`src/rtl/spi_port_arbiter_if.sv`:
```
// Bus bundle between the SPI port arbiter, its requesting clients and the
// shared SPI byte engine. All handshakes are toggle style: a request is
// outstanding while req differs from ack.
interface spi_port_arbiter_if #(
  parameter int CLIENTS = 3
);
  // client side
  logic [CLIENTS-1:0]   cli_req;
  logic [CLIENTS-1:0]   cli_ack;
  logic [CLIENTS-1:0]   cli_lock;
  logic [CLIENTS-1:0]   cli_speed;
  logic [8*CLIENTS-1:0] cli_d;
  logic [7:0]           cli_q;
  logic [CLIENTS-1:0]   grant;
  // engine side
  logic                 spi_req;
  logic                 spi_ack;
  logic                 spi_speed;
  logic [7:0]           spi_d;
  logic [7:0]           spi_q;

  // arbiter view
  modport master (
    input  cli_req, cli_lock, cli_speed, cli_d, spi_ack, spi_q,
    output cli_ack, cli_q, grant, spi_req, spi_speed, spi_d
  );

  // environment view (clients plus SPI engine)
  modport slave (
    output cli_req, cli_lock, cli_speed, cli_d, spi_ack, spi_q,
    input  cli_ack, cli_q, grant, spi_req, spi_speed, spi_d
  );
endinterface

```
`src/rtl/spi_port_arbiter.sv`:
```
// N-client arbiter in front of the single shared SPI byte engine.
// Fixed-priority or round-robin selection, per-client bus lock so that a
// multi-byte chip-select transaction is never interleaved, and an optional
// forced release of a lock that sits idle for too long.
module spi_port_arbiter #(
  parameter int CLIENTS      = 3,
  parameter int RR_MODE      = 0,
  parameter int LOCK_TIMEOUT = 0
) (
  input  logic               clk,
  input  logic               reset_n,
  spi_port_arbiter_if.master bus
);

  localparam int IDXW = (CLIENTS > 1) ? $clog2(CLIENTS) : 1;
  localparam int CNTW = (LOCK_TIMEOUT > 0) ? $clog2(LOCK_TIMEOUT + 1) : 1;
  localparam bit TMO_EN = (LOCK_TIMEOUT > 0);
  localparam logic [CNTW-1:0] CNT_LAST = (LOCK_TIMEOUT > 0) ? CNTW'(LOCK_TIMEOUT - 1) : '0;
  localparam logic [CNTW-1:0] CNT_MAX  = '1;
  localparam logic [IDXW-1:0] PTR_RST  = IDXW'(CLIENTS - 1);

  typedef enum logic [1:0] {
    ST_IDLE  = 2'd0,
    ST_ISSUE = 2'd1,
    ST_WAIT  = 2'd2,
    ST_HOLD  = 2'd3
  } state_t;

  state_t               state_r,     state_nxt_s;
  logic [IDXW-1:0]      owner_r,     owner_nxt_s;
  logic [IDXW-1:0]      ptr_r,       ptr_nxt_s;
  logic [CLIENTS-1:0]   grant_r,     grant_nxt_s;
  logic [CLIENTS-1:0]   ack_r,       ack_nxt_s;
  logic [7:0]           q_r,         q_nxt_s;
  logic                 spi_req_r,   spi_req_nxt_s;
  logic                 spi_speed_r, spi_speed_nxt_s;
  logic [7:0]           spi_d_r,     spi_d_nxt_s;
  logic [CNTW-1:0]      cnt_r,       cnt_nxt_s;

  logic [CLIENTS-1:0]   pending_s;
  logic                 win_found_s;
  logic [IDXW-1:0]      win_idx_s;
  logic [IDXW-1:0]      src_idx_s;
  logic [7:0]           d_sel_s;
  logic                 sp_sel_s;
  logic                 owner_pend_s;
  logic                 owner_lock_s;
  logic                 timeout_hit_s;

  // Candidate for search step s (1..CLIENTS); step 1 has the highest priority.
  function automatic logic [IDXW-1:0] cand_idx(input logic [IDXW-1:0] ptr, input int s);
    int t;
    t = (RR_MODE != 0) ? ((int'(ptr) + s) % CLIENTS) : (s - 1);
    return IDXW'(t);
  endfunction

  function automatic logic [CLIENTS-1:0] onehot(input logic [IDXW-1:0] idx);
    logic [CLIENTS-1:0] v;
    v = '0;
    for (int i = 0; i < CLIENTS; i++) v[i] = (idx == IDXW'(i));
    return v;
  endfunction

  function automatic logic [7:0] byte_of(input logic [8*CLIENTS-1:0] d, input logic [IDXW-1:0] idx);
    logic [7:0] r;
    r = 8'h00;
    for (int i = 0; i < CLIENTS; i++) r = (idx == IDXW'(i)) ? d[8*i +: 8] : r;
    return r;
  endfunction

  assign pending_s     = bus.cli_req ^ ack_r;
  assign win_found_s   = |pending_s;
  assign owner_pend_s  = |(pending_s & grant_r);
  assign owner_lock_s  = |(bus.cli_lock & grant_r);
  assign timeout_hit_s = TMO_EN && (cnt_r == CNT_LAST);
  // In IDLE the byte comes from the new winner, in HOLD from the current owner.
  assign src_idx_s     = (state_r == ST_IDLE) ? win_idx_s : owner_r;
  assign d_sel_s       = byte_of(bus.cli_d, src_idx_s);
  assign sp_sel_s      = bus.cli_speed[src_idx_s];

  // Pick the winner: scan from the lowest-priority candidate so the best one overwrites.
  always_comb begin
    win_idx_s = '0;
    for (int s = CLIENTS; s >= 1; s--) begin
      win_idx_s = pending_s[cand_idx(ptr_r, s)] ? cand_idx(ptr_r, s) : win_idx_s;
    end
  end

  // Next-state and next-output logic of the arbitration FSM.
  always_comb begin
    state_nxt_s     = state_r;
    owner_nxt_s     = owner_r;
    ptr_nxt_s       = ptr_r;
    grant_nxt_s     = grant_r;
    ack_nxt_s       = ack_r;
    q_nxt_s         = q_r;
    spi_req_nxt_s   = spi_req_r;
    spi_speed_nxt_s = spi_speed_r;
    spi_d_nxt_s     = spi_d_r;
    cnt_nxt_s       = cnt_r;
    case (state_r)
      ST_IDLE: begin
        if (win_found_s) begin
          state_nxt_s     = ST_ISSUE;
          owner_nxt_s     = win_idx_s;
          ptr_nxt_s       = win_idx_s;
          grant_nxt_s     = onehot(win_idx_s);
          spi_d_nxt_s     = d_sel_s;
          spi_speed_nxt_s = sp_sel_s;
          cnt_nxt_s       = '0;
        end else begin
          state_nxt_s = ST_IDLE;
        end
      end
      ST_ISSUE: begin
        spi_req_nxt_s = ~spi_req_r;
        state_nxt_s   = ST_WAIT;
      end
      ST_WAIT: begin
        if (bus.spi_ack == spi_req_r) begin
          q_nxt_s   = bus.spi_q;
          ack_nxt_s = (ack_r & ~grant_r) | (bus.cli_req & grant_r);
          cnt_nxt_s = '0;
          if (owner_lock_s) begin
            state_nxt_s = ST_HOLD;
          end else begin
            grant_nxt_s = '0;
            state_nxt_s = ST_IDLE;
          end
        end else begin
          state_nxt_s = ST_WAIT;
        end
      end
      ST_HOLD: begin
        // A new byte from the owner wins over a simultaneous lock drop.
        if (owner_pend_s) begin
          spi_d_nxt_s     = d_sel_s;
          spi_speed_nxt_s = sp_sel_s;
          cnt_nxt_s       = '0;
          state_nxt_s     = ST_ISSUE;
        end else if (!owner_lock_s) begin
          grant_nxt_s = '0;
          cnt_nxt_s   = '0;
          state_nxt_s = ST_IDLE;
        end else if (timeout_hit_s) begin
          grant_nxt_s = '0;
          cnt_nxt_s   = '0;
          state_nxt_s = ST_IDLE;
        end else begin
          cnt_nxt_s = (cnt_r == CNT_MAX) ? cnt_r : cnt_r + CNTW'(1);
        end
      end
      default: begin
        grant_nxt_s = '0;
        state_nxt_s = ST_IDLE;
      end
    endcase
  end

  // State and registered outputs; reset abandons any byte in flight.
  always_ff @(posedge clk or negedge reset_n) begin
    if (!reset_n) begin
      state_r     <= ST_IDLE;
      owner_r     <= '0;
      ptr_r       <= PTR_RST;
      grant_r     <= '0;
      ack_r       <= '0;
      q_r         <= 8'h00;
      spi_req_r   <= 1'b0;
      spi_speed_r <= 1'b0;
      spi_d_r     <= 8'h00;
      cnt_r       <= '0;
    end else begin
      state_r     <= state_nxt_s;
      owner_r     <= owner_nxt_s;
      ptr_r       <= ptr_nxt_s;
      grant_r     <= grant_nxt_s;
      ack_r       <= ack_nxt_s;
      q_r         <= q_nxt_s;
      spi_req_r   <= spi_req_nxt_s;
      spi_speed_r <= spi_speed_nxt_s;
      spi_d_r     <= spi_d_nxt_s;
      cnt_r       <= cnt_nxt_s;
    end
  end

  assign bus.cli_ack   = ack_r;
  assign bus.cli_q     = q_r;
  assign bus.grant     = grant_r;
  assign bus.spi_req   = spi_req_r;
  assign bus.spi_speed = spi_speed_r;
  assign bus.spi_d     = spi_d_r;

endmodule

```
`src/flat_wrapper.sv`:
```
// flat-port wrapper written by rule: the top's interface ports become plain ports
module spi_port_arbiter_flat 
#(
  parameter int CLIENTS      = 3,
  parameter int RR_MODE      = 0,
  parameter int LOCK_TIMEOUT = 0
)
  (clk, reset_n, bus_cli_req, bus_cli_lock, bus_cli_speed, bus_cli_d, bus_spi_ack, bus_spi_q, bus_cli_ack, bus_cli_q, bus_grant, bus_spi_req, bus_spi_speed, bus_spi_d);
  spi_port_arbiter_if #(.CLIENTS(CLIENTS)) bus_i ();
  input  logic clk;
  input  logic reset_n;
  input wire logic [$bits(bus_i.cli_req)-1:0] bus_cli_req;
  input wire logic [$bits(bus_i.cli_lock)-1:0] bus_cli_lock;
  input wire logic [$bits(bus_i.cli_speed)-1:0] bus_cli_speed;
  input wire logic [$bits(bus_i.cli_d)-1:0] bus_cli_d;
  input wire logic [$bits(bus_i.spi_ack)-1:0] bus_spi_ack;
  input wire logic [$bits(bus_i.spi_q)-1:0] bus_spi_q;
  output wire logic [$bits(bus_i.cli_ack)-1:0] bus_cli_ack;
  output wire logic [$bits(bus_i.cli_q)-1:0] bus_cli_q;
  output wire logic [$bits(bus_i.grant)-1:0] bus_grant;
  output wire logic [$bits(bus_i.spi_req)-1:0] bus_spi_req;
  output wire logic [$bits(bus_i.spi_speed)-1:0] bus_spi_speed;
  output wire logic [$bits(bus_i.spi_d)-1:0] bus_spi_d;
  assign bus_i.cli_req = bus_cli_req;
  assign bus_i.cli_lock = bus_cli_lock;
  assign bus_i.cli_speed = bus_cli_speed;
  assign bus_i.cli_d = bus_cli_d;
  assign bus_i.spi_ack = bus_spi_ack;
  assign bus_i.spi_q = bus_spi_q;
  assign bus_cli_ack = bus_i.cli_ack;
  assign bus_cli_q = bus_i.cli_q;
  assign bus_grant = bus_i.grant;
  assign bus_spi_req = bus_i.spi_req;
  assign bus_spi_speed = bus_i.spi_speed;
  assign bus_spi_d = bus_i.spi_d;
  spi_port_arbiter #(.CLIENTS(CLIENTS), .RR_MODE(RR_MODE), .LOCK_TIMEOUT(LOCK_TIMEOUT)) u_core (.clk(clk), .reset_n(reset_n), .bus(bus_i));
endmodule
```
`config.mk`:
```
export PLATFORM = asap7
export DESIGN_NAME = spi_port_arbiter_flat
export DESIGN_NICKNAME = d
export VERILOG_FILES = /design/src/rtl/spi_port_arbiter_if.sv /design/src/rtl/spi_port_arbiter.sv /design/src/flat_wrapper.sv
export SDC_FILE = /design/constraint.sdc
export NUM_CORES = 1
export LEC_CHECK = 0
export BUFFER_PORTS_ARGS = -buffer_cell BUFx2_ASAP7_75t_R
export CORE_MARGIN = 1.2
export CORE_UTILIZATION = 35
export CORNER = BC
export CTS_BUF_LIST = BUFx8_ASAP7_75t_R
export DETAILED_ROUTE_END_ITERATION = 6
export MAX_ROUTING_LAYER = M5
export PLACE_DENSITY_LB_ADDON = 0.1
export SLEW_MARGIN = 30
export SYNTH_ARGS = -nofsm -noshare
export SYNTH_HDL_FRONTEND = slang
export SYNTH_SLANG_ARGS = --single-unit
```
`constraint.sdc`:
```
# times in ps, capacitances in fF
create_clock -name clk -period 210 [get_ports clk]
set_input_delay 10.5 -clock clk [delete_from_list [all_inputs] [get_ports clk]]
set_output_delay 10.5 -clock clk [all_outputs]
set_load 2 [all_outputs]
```
==> impl_metrics.csv, run 1 <==
group,metric,value,unit
status,status,"finished, violations left",
status,violations,"negative hold slack",
run,maxCapViolations,0,
grt,gr-usage-m3,10.92,%
timing,max_clock_freq,4994,MHz
timing,setup_violations,0,
grt,grt_first_pass_wirelength,807,µm
power,max-vdd-ir-drop,9957,µV
die,die_area,113.2,µm²
power,leakagePower,0.01558,µW
drt,wl,502,µm
grt,groute.layer.m4.usage,1.973,%
cts,cts.repair.resized,0,
timing,min_period,200.3,ps
critical_path,arrival,223,ps
grt,grt_overflow,0,
drt,vias_per_cell,5.621,
cts,clock_path_buffers,2,
timing,rsz0062_at_grt,"false",
placed_design,io_buffers,67,
die,die_x,10.64,µm
cts,cts_buffers,3,
drt,drtIter0Drc,30,
grt,globalRoutem2Util,11.32,%
yosys,synth_area,23.77,µm²
placed_design,gp_congestion,0.5535,
power,p_total,1439,µW
cts,insertion_delay,36,ps
drt,final_antenna_net_count,0,
timing,setup_tns,0,ps
yosys,syn_area_per_cell,0.1485,µm²
critical_path,r2r_start,"u_core.bus.cli_ack[0]",
yosys,yosysMostFrequentCell,"INVx1",
critical_path,slowest_stage,"DFFASRHQNx1",
cts,ctsHtreeMaxLevel,1,
grt,top_usage_layer,"M2",
critical_path,startpoint,"u_core.bus.cli_ack[0]",
yosys,ys_ff_latch,28,
grt,grt_max_degree,29,
drt,vias,1838,
critical_path,critPathRequiredTime,233,ps
yosys,ys_types,33,
timing,finalClockSkew,2.357,ps
timing,worstMarginPinSlew,90.31,ps
timing,max_slew_margin,71.78,%
yosys,synth_ff_type,"DFFASRHQNx1",
critical_path,worst-path-max-fanout,9,
die,pin_count,68,
cts,cts_hold_buf,12,
layout,final_nets,314,
critical_path,crit_family,"compound AO/OA/AOI/OAI gates",
timing,hold_viol_final,5,
critical_path,critPathKind,"register to register",
timing,timing.hold.ws,-1.683,ps
cts,numClockSinks,28,
yosys,synth_top_area_share,44.66,%
timing,fin_crit_sh,95.36,%
yosys,yosysTopAreaCell,"DFFASRHQNx1",
die,fp-row-count,29,
cts,ctsRootBufferMaster,"BUFx8",
yosys,ys_seq_area_share,44.66,%
critical_path,cp-end-kind,"register",
yosys,yosys_warnings,1,
yosys,synthArstFlopShare,100.0,%
critical_path,start_kind,"register",
critical_path,crit_buf_inv,0,
yosys,netlist_instances,160,
grt,grt_pass1_vias,1793,
drt,drc,0,
drt,first_pass_iters,2,
layout,drive_above_1_share,50.93,%
critical_path,crit_chain,"XOR2x1 > AND4x2 > AO21x1 > AO222x2 > OA21x2",
layout,num_antenna_cells,0,
critical_path,slowest_delay,51,ps
cts,path_clk_slew,16,ps
yosys,synth_area_leaders,"DFFASRHQNx1 (45%), AO21x1 (5.9%), AO222x2 (5.9%)",
die,initial_core_util,37.22,%
die,die_h,10.64,µm
yosys,synth_common_cells,"INVx1 (30), DFFASRHQNx1 (28), AO21x1 (16), AND2x2 (13), OA21x2 (9)",
cts,cts_tree,"done",
grt,grt_usage,7.133,%
worst_hold_path,hp-class,"input port to async pin",
layout,area_growth_syn_to_layout,36.63,%
cts,cts_setup_buffers,0,
placed_design,hpwl,402.9,µm
drt,wl_per_cell,1.535,µm
die,coreArea,63.85,µm²
power,power.density,44320,nW/µm²
timing,finalMaxSlewViolations,0,
worst reg2reg max path: stages, from the launching register on:
cell and delay [ps]:
DFFASRHQNx1 51, XOR2x1 27, AND4x2 32, AO21x1 32, AO222x2 31, OA21x2 15
per-stage QoR:
stage / util [%] / area (µm²) / std cells / setup WS [ps]
4_1_cts: 50.86 / 32.47 / 327 / 8.869
6_report: 50.86 / 32.47 / 327 / 9.747
3_5_place_dp: 48.55 / 31.00 / 311 / 12.92
3_3_place_gp: 48.55 / 31.00 / 311 / 11.40
2_1_floorplan: - / 24.95 / 187 / 22.70
5_1_grt: 50.86 / 32.47 / 327 / 2.753
area by class of cell:
type | instances | area [µm²]
Fill cell | 366 | 31.38
Tap cell | 58 | 1.691
Timing Repair Buffer | 84 | 6.197
Clock buffer | 3 | 0.5249
Inverter | 30 | 1.312
Multi-Input combinational cell | 95 | 10.83
Clock inverter | 1 | 0.07290
Tie cell | 28 | 1.225
Sequential cell | 28 | 10.61
flip-flops by register name, indices dropped and copies added (netlist names):
register,cells
u_core.bus.cli_q,8
u_core.bus.spi_d,8
u_core.bus.cli_ack,3
u_core.bus.grant,3
u_core.owner_r,2
u_core.state_r,2
u_core.bus.spi_req,1
u_core.bus.spi_speed,1
report_power, final:
part           internal (µW)  switching [µW]  leakage [µW]
registers                350            72.7       0.00324
logic                    457             427        0.0118
clock network           67.7            65.2      0.000506
final timing paths:
kind	end	cells past startpoint	slack, ps
hold / removal	u_core.bus.spi_d[0]	2	-2
hold reg to reg	u_core.owner_r[1]	1	41
setup / recovery	u_core.bus.spi_d[6]	5	10
max in group asynchronous	u_core.state_r[1]	2	193
min in group clk	u_core.bus.spi_d[4]	3	0.3
setup reg to reg	u_core.bus.spi_d[6]	5	10
routing by layer:
layer	wire length, µm	up-vias	share of wire [%]
M7	0	-	0
M6	0	0	0
M5	43	0	8.6
M4	29	56	5.8
M3	241	104	48
M2	189	947	38
M1	-	731	-
cell usage in the layout, fill, tap and decap left out, drive strengths merged, types with 2 or more instances in the layout:
cell       count
XNOR2          4
OA21           9
AOI21          2
OR3            8
BUF           87
TIEHI         28
AND2          14
XOR2           3
AO22           4
OA22           2
NAND2          9
INV           31
AO21          16
OAI21          4
NOR2           3
AO222          8
DFFASRHQN     28
cell families (layout without fill, tap and decap cells):
family / count (synthesis) / in the layout / synth area share (%)
xor+xnor: 7 / 7 / 4.785
flops: 28 / 28 / 44.66
buf+inv: 36 / 118 / 9.571
compound gates: 49 / 49 / 24.85
other cells: 1 / 28 / 0.1840
simple gates: 39 / 39 / 15.95
Power figures use the tool's default switching activity.
==> run 2, diff against run 1 <==
- clock period: 210 -> 180 ps (I/O delays scaled with it)
==> impl_metrics.csv, run 2 (same netlist as run 1, synthesis figures left out) <==
group,metric,value,unit
drt,first_pass_iters,3,
die,pin_count,68,
timing,max_clock_freq,5355,MHz
power,leakagePower,0.01702,µW
layout,finalNonFillerCells,343,
timing,finalMaxSlewViolations,0,
layout,layout_commonest_cell,"BUFx2",
layout,fillerInstances,375,
critical_path,cp-end-kind,"register",
worst_hold_path,hold_depth,3,
placed_design,gp_congestion,0.5330,
grt,grt_first_pass_wirelength,877,µm
cts,path_clk_slew,14,ps
die,die_x,10.64,µm
die,die_h,10.64,µm
critical_path,slowest_delay,45,ps
critical_path,worst-path-max-fanout,10,
placed_design,dp_cells,321,
drt,vias_per_cell,5.650,
status,violations,"negative setup slack",
power,power.density,53180,nW/µm²
grt,grt_max_degree,21,
cts,cts_buffers,3,
drt,wl,523,µm
drt,drc,0,
critical_path,critPathKind,"register to register",
cts,ctsHtreeMaxLevel,1,
layout,final_cell_mix,"BUFx2 (81), INVx1 (30), DFFASRHQNx1 (28), TIEHIx1 (28), BUFx3 (16)",
drt,wl_per_cell,1.525,µm
worst_hold_path,min_to,"u_core.bus.spi_d[4]",
cts,clock_path_buffers,2,
timing,fin_crit_sh,103.7,%
critical_path,crit_family,"flip-flops",
grt,grt_pass1_vias,1963,
critical_path,reg2reg_depth,6,
timing,finalClockSkew,1.594,ps
critical_path,crit_chain,"XOR2x2 > BUFx3 > AND3x1 > OA22x2 > BUFx6f > OA21x2",
cts,numClockSinks,28,
run,maxCapViolations,0,
cts,cts_tree,"done",
timing,rsz0062_at_grt,"true",
drt,final_antenna_net_count,0,
critical_path,r2r_start,"u_core.bus.cli_ack[1]",
timing,max_slew_margin,77.66,%
critical_path,r2r_end,"u_core.bus.spi_d[6]",
cts,ctsRootBufferMaster,"BUFx8",
critical_path,critPathRequiredTime,202,ps
die,coreArea,63.85,µm²
critical_path,start_kind,"register",
drt,vias,1938,
timing,worstMarginPinSlew,71.49,ps
power,max-vdd-ir-drop,9397,µV
grt,grt_overflow,0,
worst_hold_path,hp-class,"input port to register",
drt,drtIter0Drc,39,
cts,insertion_delay,35,ps
layout,drive_above_1_share,54.04,%
die,fp-row-count,29,
grt,grt_usage,7.663,%
timing,min_period,186.7,ps
placed_design,hpwl,413.6,µm
critical_path,slowest_stage,"DFFASRHQNx1",
timing,fin_ws,-6.749,ps
placed_design,io_buffers,67,
status,status,"finished, violations left",
die,initial_core_util,37.22,%
timing,setup_violations,9,
layout,area_growth_syn_to_layout,43.62,%
worst_hold_path,worstHoldStart,"bus_cli_d[12]",
layout,num_antenna_cells,0,
layout,final_nets,330,
critical_path,crit_buf_inv,2,
critical_path,r2r_slack,-7,ps
timing,hold_viol_final,0,
layout,final_util,53.46,%
critical_path,arrival,209,ps
die,die_area,113.2,µm²
==> run 2: changes by cell type in the layout (fill, tap and decap cells not counted), sizes merged <==
cell	change
NAND2	+1
INV	-1
BUF	+16
==> run 2: timing repair <==
item                       in CTS  in global routing
setup buffers                   3                  0
resized for setup               2                  0
hold endpoints to repair       38                  0
setup endpoints to repair       9                  9
hold buffers                   14                  0
pin swaps                       7                  0
gates cloned                    1                  0
==> run 2: report_power, final <==
part	internal (µW)	switching [µW]	leakage, µW
combinational	623	523	0.0132
sequential	408	89.6	0.00324
clock	101	70.5	0.000609
==> run 2: worst reg2reg max path, delay by kind of cell, from the launching register on <==
| kind | cells | stage delay (ps) |
|---|---|---|
| simple gates | 1 | 22 |
| buf+inv | 2 | 33 |
| compound gates | 2 | 43 |
| flops | 1 | 45 |
| xor+xnor | 1 | 32 |
==> run 2: metal layers <==
| layer | part of all wire (%) | global-route usage (%) | vias up | wire, µm |
|---|---|---|---|---|
| M1 | - | - | 764 | - |
| M2 | 37 | 12.32 | 1019 | 194 |
| M3 | 48 | 11.67 | 102 | 250 |
| M4 | 5.2 | 1.435 | 53 | 27 |
| M5 | 9.6 | 3.420 | 0 | 50 |
| M6 | 0 | - | 0 | 0 |
| M7 | 0 | - | - | 0 |
==> run 2: final cells by class <==
type	instances	area [µm²]	share of cell area [%]
sequential	28	10.61	31.10
multi-input combinational	96	10.99	32.21
tie	28	1.225	3.588
clock buffer	4	0.6998	2.050
timing repair buffer	99	7.596	22.26
tap	58	1.691	4.955
inverter	30	1.312	3.845
==> run 2: worst max path at each step <==
stage | from | endpoint | slack, ps | cells after the start
after CTS | u_core.bus.cli_ack[1] | u_core.bus.spi_d[5] | -6 | 6
after global placement | u_core.bus.cli_ack[2] | u_core.bus.spi_d[6] | -6 | 6
after global routing | u_core.bus.cli_ack[1] | u_core.bus.spi_d[5] | -10 | 6
after detailed placement | u_core.bus.cli_ack[0] | u_core.bus.spi_d[2] | -7 | 5
after floorplan | u_core.bus.cli_ack[0] | u_core.bus.spi_d[3] | -7 | 7
final | u_core.bus.cli_ack[1] | u_core.bus.spi_d[6] | -7 | 6
==> run 2: per-stage QoR <==
stage	instance area [µm²]	TNS [ps]	worst slack (ps)	total power [µW]	hold WS, ps
floorplan	24.95	-37.21	-7.251	1390	-7.904
detailed placement	31.99	-50.42	-6.559	1611	25.75
global route	34.13	-80.15	-9.870	1892	0.2179
global placement	31.99	-47.47	-6.140	1612	25.36
finish	34.13	-48.08	-6.749	1815	0.1564
CTS	34.13	-45.76	-6.260	1828	0.2962
==> run 3, diff against run 2 <==
- CTS_CLUSTER_SIZE: unset -> 20
- SETUP_SLACK_MARGIN: unset -> 30.0
==> impl_metrics.csv, run 3 (same netlist as run 1, synthesis figures left out) <==
group,metric,value,unit
timing,worstMarginPinSlew,84.73,ps
layout,layout_commonest_cell,"BUFx2",
cts,cts_tree,"done",
critical_path,cp-end-kind,"register",
grt,grt_overflow,0,
run,maxCapViolations,0,
critical_path,start_kind,"register",
placed_design,gp_congestion,0.5536,
drt,vias,1977,
timing,min_period,189.9,ps
power,leakagePower,0.01860,µW
timing,hold_viol_final,0,
layout,final_nets,340,
power,power.density,54000,nW/µm²
drt,vias_per_cell,5.601,
layout,final_cell_mix,"BUFx2 (82), INVx1 (28), DFFASRHQNx1 (28), TIEHIx1 (28), BUFx3 (19)",
layout,finalNonFillerCells,353,
grt,grt_max_degree,26,
grt,grt_usage,7.861,%
cts,insertion_delay,35,ps
timing,max_slew_margin,73.52,%
cts,ctsHtreeMaxLevel,1,
critical_path,critPathRequiredTime,212,ps
placed_design,dp_cells,323,
die,coreArea,63.85,µm²
die,pin_count,68,
drt,drc,0,
die,die_x,10.64,µm
drt,wl,551,µm
power,max-vdd-ir-drop,12570,µV
layout,area_growth_syn_to_layout,50.00,%
die,fp-row-count,29,
worst_hold_path,hp-class,"input port to register",
layout,final_util,55.83,%
drt,routedLengthm2,207,µm
grt,grt_pass1_vias,1987,
drt,final_antenna_net_count,0,
drt,routed.top_layer,"M5",
status,violations,"negative setup slack",
die,die_area,113.2,µm²
timing,setup_violations,9,
critical_path,critPathKind,"register to register",
die,initial_core_util,37.22,%
timing,finalClockSkew,1.771,ps
status,status,"finished, violations left",
timing,finalMaxSlewViolations,0,
timing,fin_crit_sh,105.5,%
critical_path,worst-path-max-fanout,3,
timing,rsz0062_at_grt,"true",
placed_design,post-place-ws,-10.72,ps
drt,wl_m3,252,µm
power,p_total,1925,µW
drt,route.m4.wl,35,µm
layout,drive_above_1_share,56.61,%
cts,numClockSinks,28,
drt,wl_per_cell,1.561,µm
cts,cts_buffers,3,
grt,grt_first_pass_wirelength,885,µm
timing,fin_ws,-9.879,ps
drt,first_pass_iters,4,
cts,clock_path_buffers,2,
cts,path_clk_slew,14,ps
drt,drtIter0Drc,26,
die,die_h,10.64,µm
layout,num_antenna_cells,0,
placed_design,hpwl,429.4,µm
placed_design,io_buffers,67,
timing,max_clock_freq,5267,MHz
critical_path,arrival,222,ps
cts,ctsRootBufferMaster,"BUFx8",
==> run 3: layer usage <==
| metal | track usage (%) | vias to the layer above |
|---|---|---|
| M1 | - | 783 |
| M2 | 12.33 | 1036 |
| M3 | 12.08 | 105 |
| M4 | 1.614 | 53 |
| M5 | 3.569 | 0 |
| M6 | - | 0 |
| M7 | - | - |
==> run 3: final timing paths <==
kind                                       start                    end  slack [ps]  cells past startpoint
max                        u_core.bus.cli_ack[0]    u_core.bus.spi_d[7]         -10                      7
min                                bus_cli_d[14]    u_core.bus.spi_d[6]           3                      3
max reg2reg                u_core.bus.cli_ack[0]    u_core.bus.spi_d[7]         -10                      7
min reg2reg                    u_core.owner_r[1]      u_core.owner_r[1]          41                      1
max in group asynchronous                reset_n  u_core.bus.cli_ack[0]         125                      4
min in group asynchronous                reset_n    u_core.bus.grant[1]           7                      3
==> run 3: area by class of cell <==
class / instances / area [µm²]
clock buffer: 4 / 0.6998
fill: 377 / 28.20
tap: 58 / 1.691
inverter: 30 / 1.400
multi-input combinational: 96 / 11.21
timing repair buffer: 109 / 8.806
sequential: 28 / 10.61
tie: 28 / 1.225
==> run 3: per-stage QoR <==
step,setup TNS (ps),hold WS [ps],cell area [µm²]
global route,-116.4,2.562,35.65
floorplan,-38.45,-7.904,24.99
CTS,-80.03,3.349,35.21
global placement,-74.35,27.06,32.18
finish,-77.38,3.228,35.65
detailed placement,-85.85,27.45,32.18
==> run 3: timing repair <==
item	in CTS	in global routing
pin swaps	9	8
endpoints found under the setup margin	27	28
setup buffers	6	4
hold buffers	15	0
gates resized for setup	18	2
hold endpoints to repair	38	0
cloned	1	0
==> run 3: power breakdown <==
part / switching (µW) / internal, µW
Combinational: 561 / 699
Clock: 73.0 / 101
Sequential: 82.7 / 408
==> run 3: critical path, cell delays in order, from the launching register on <==
cell and delay, ps:
DFFASRHQNx1 48, BUFx3 17, XNOR2x2 27, OR3x2 29, BUFx3 16, OA21x2 13, AO22x1 18, AO22x2 19
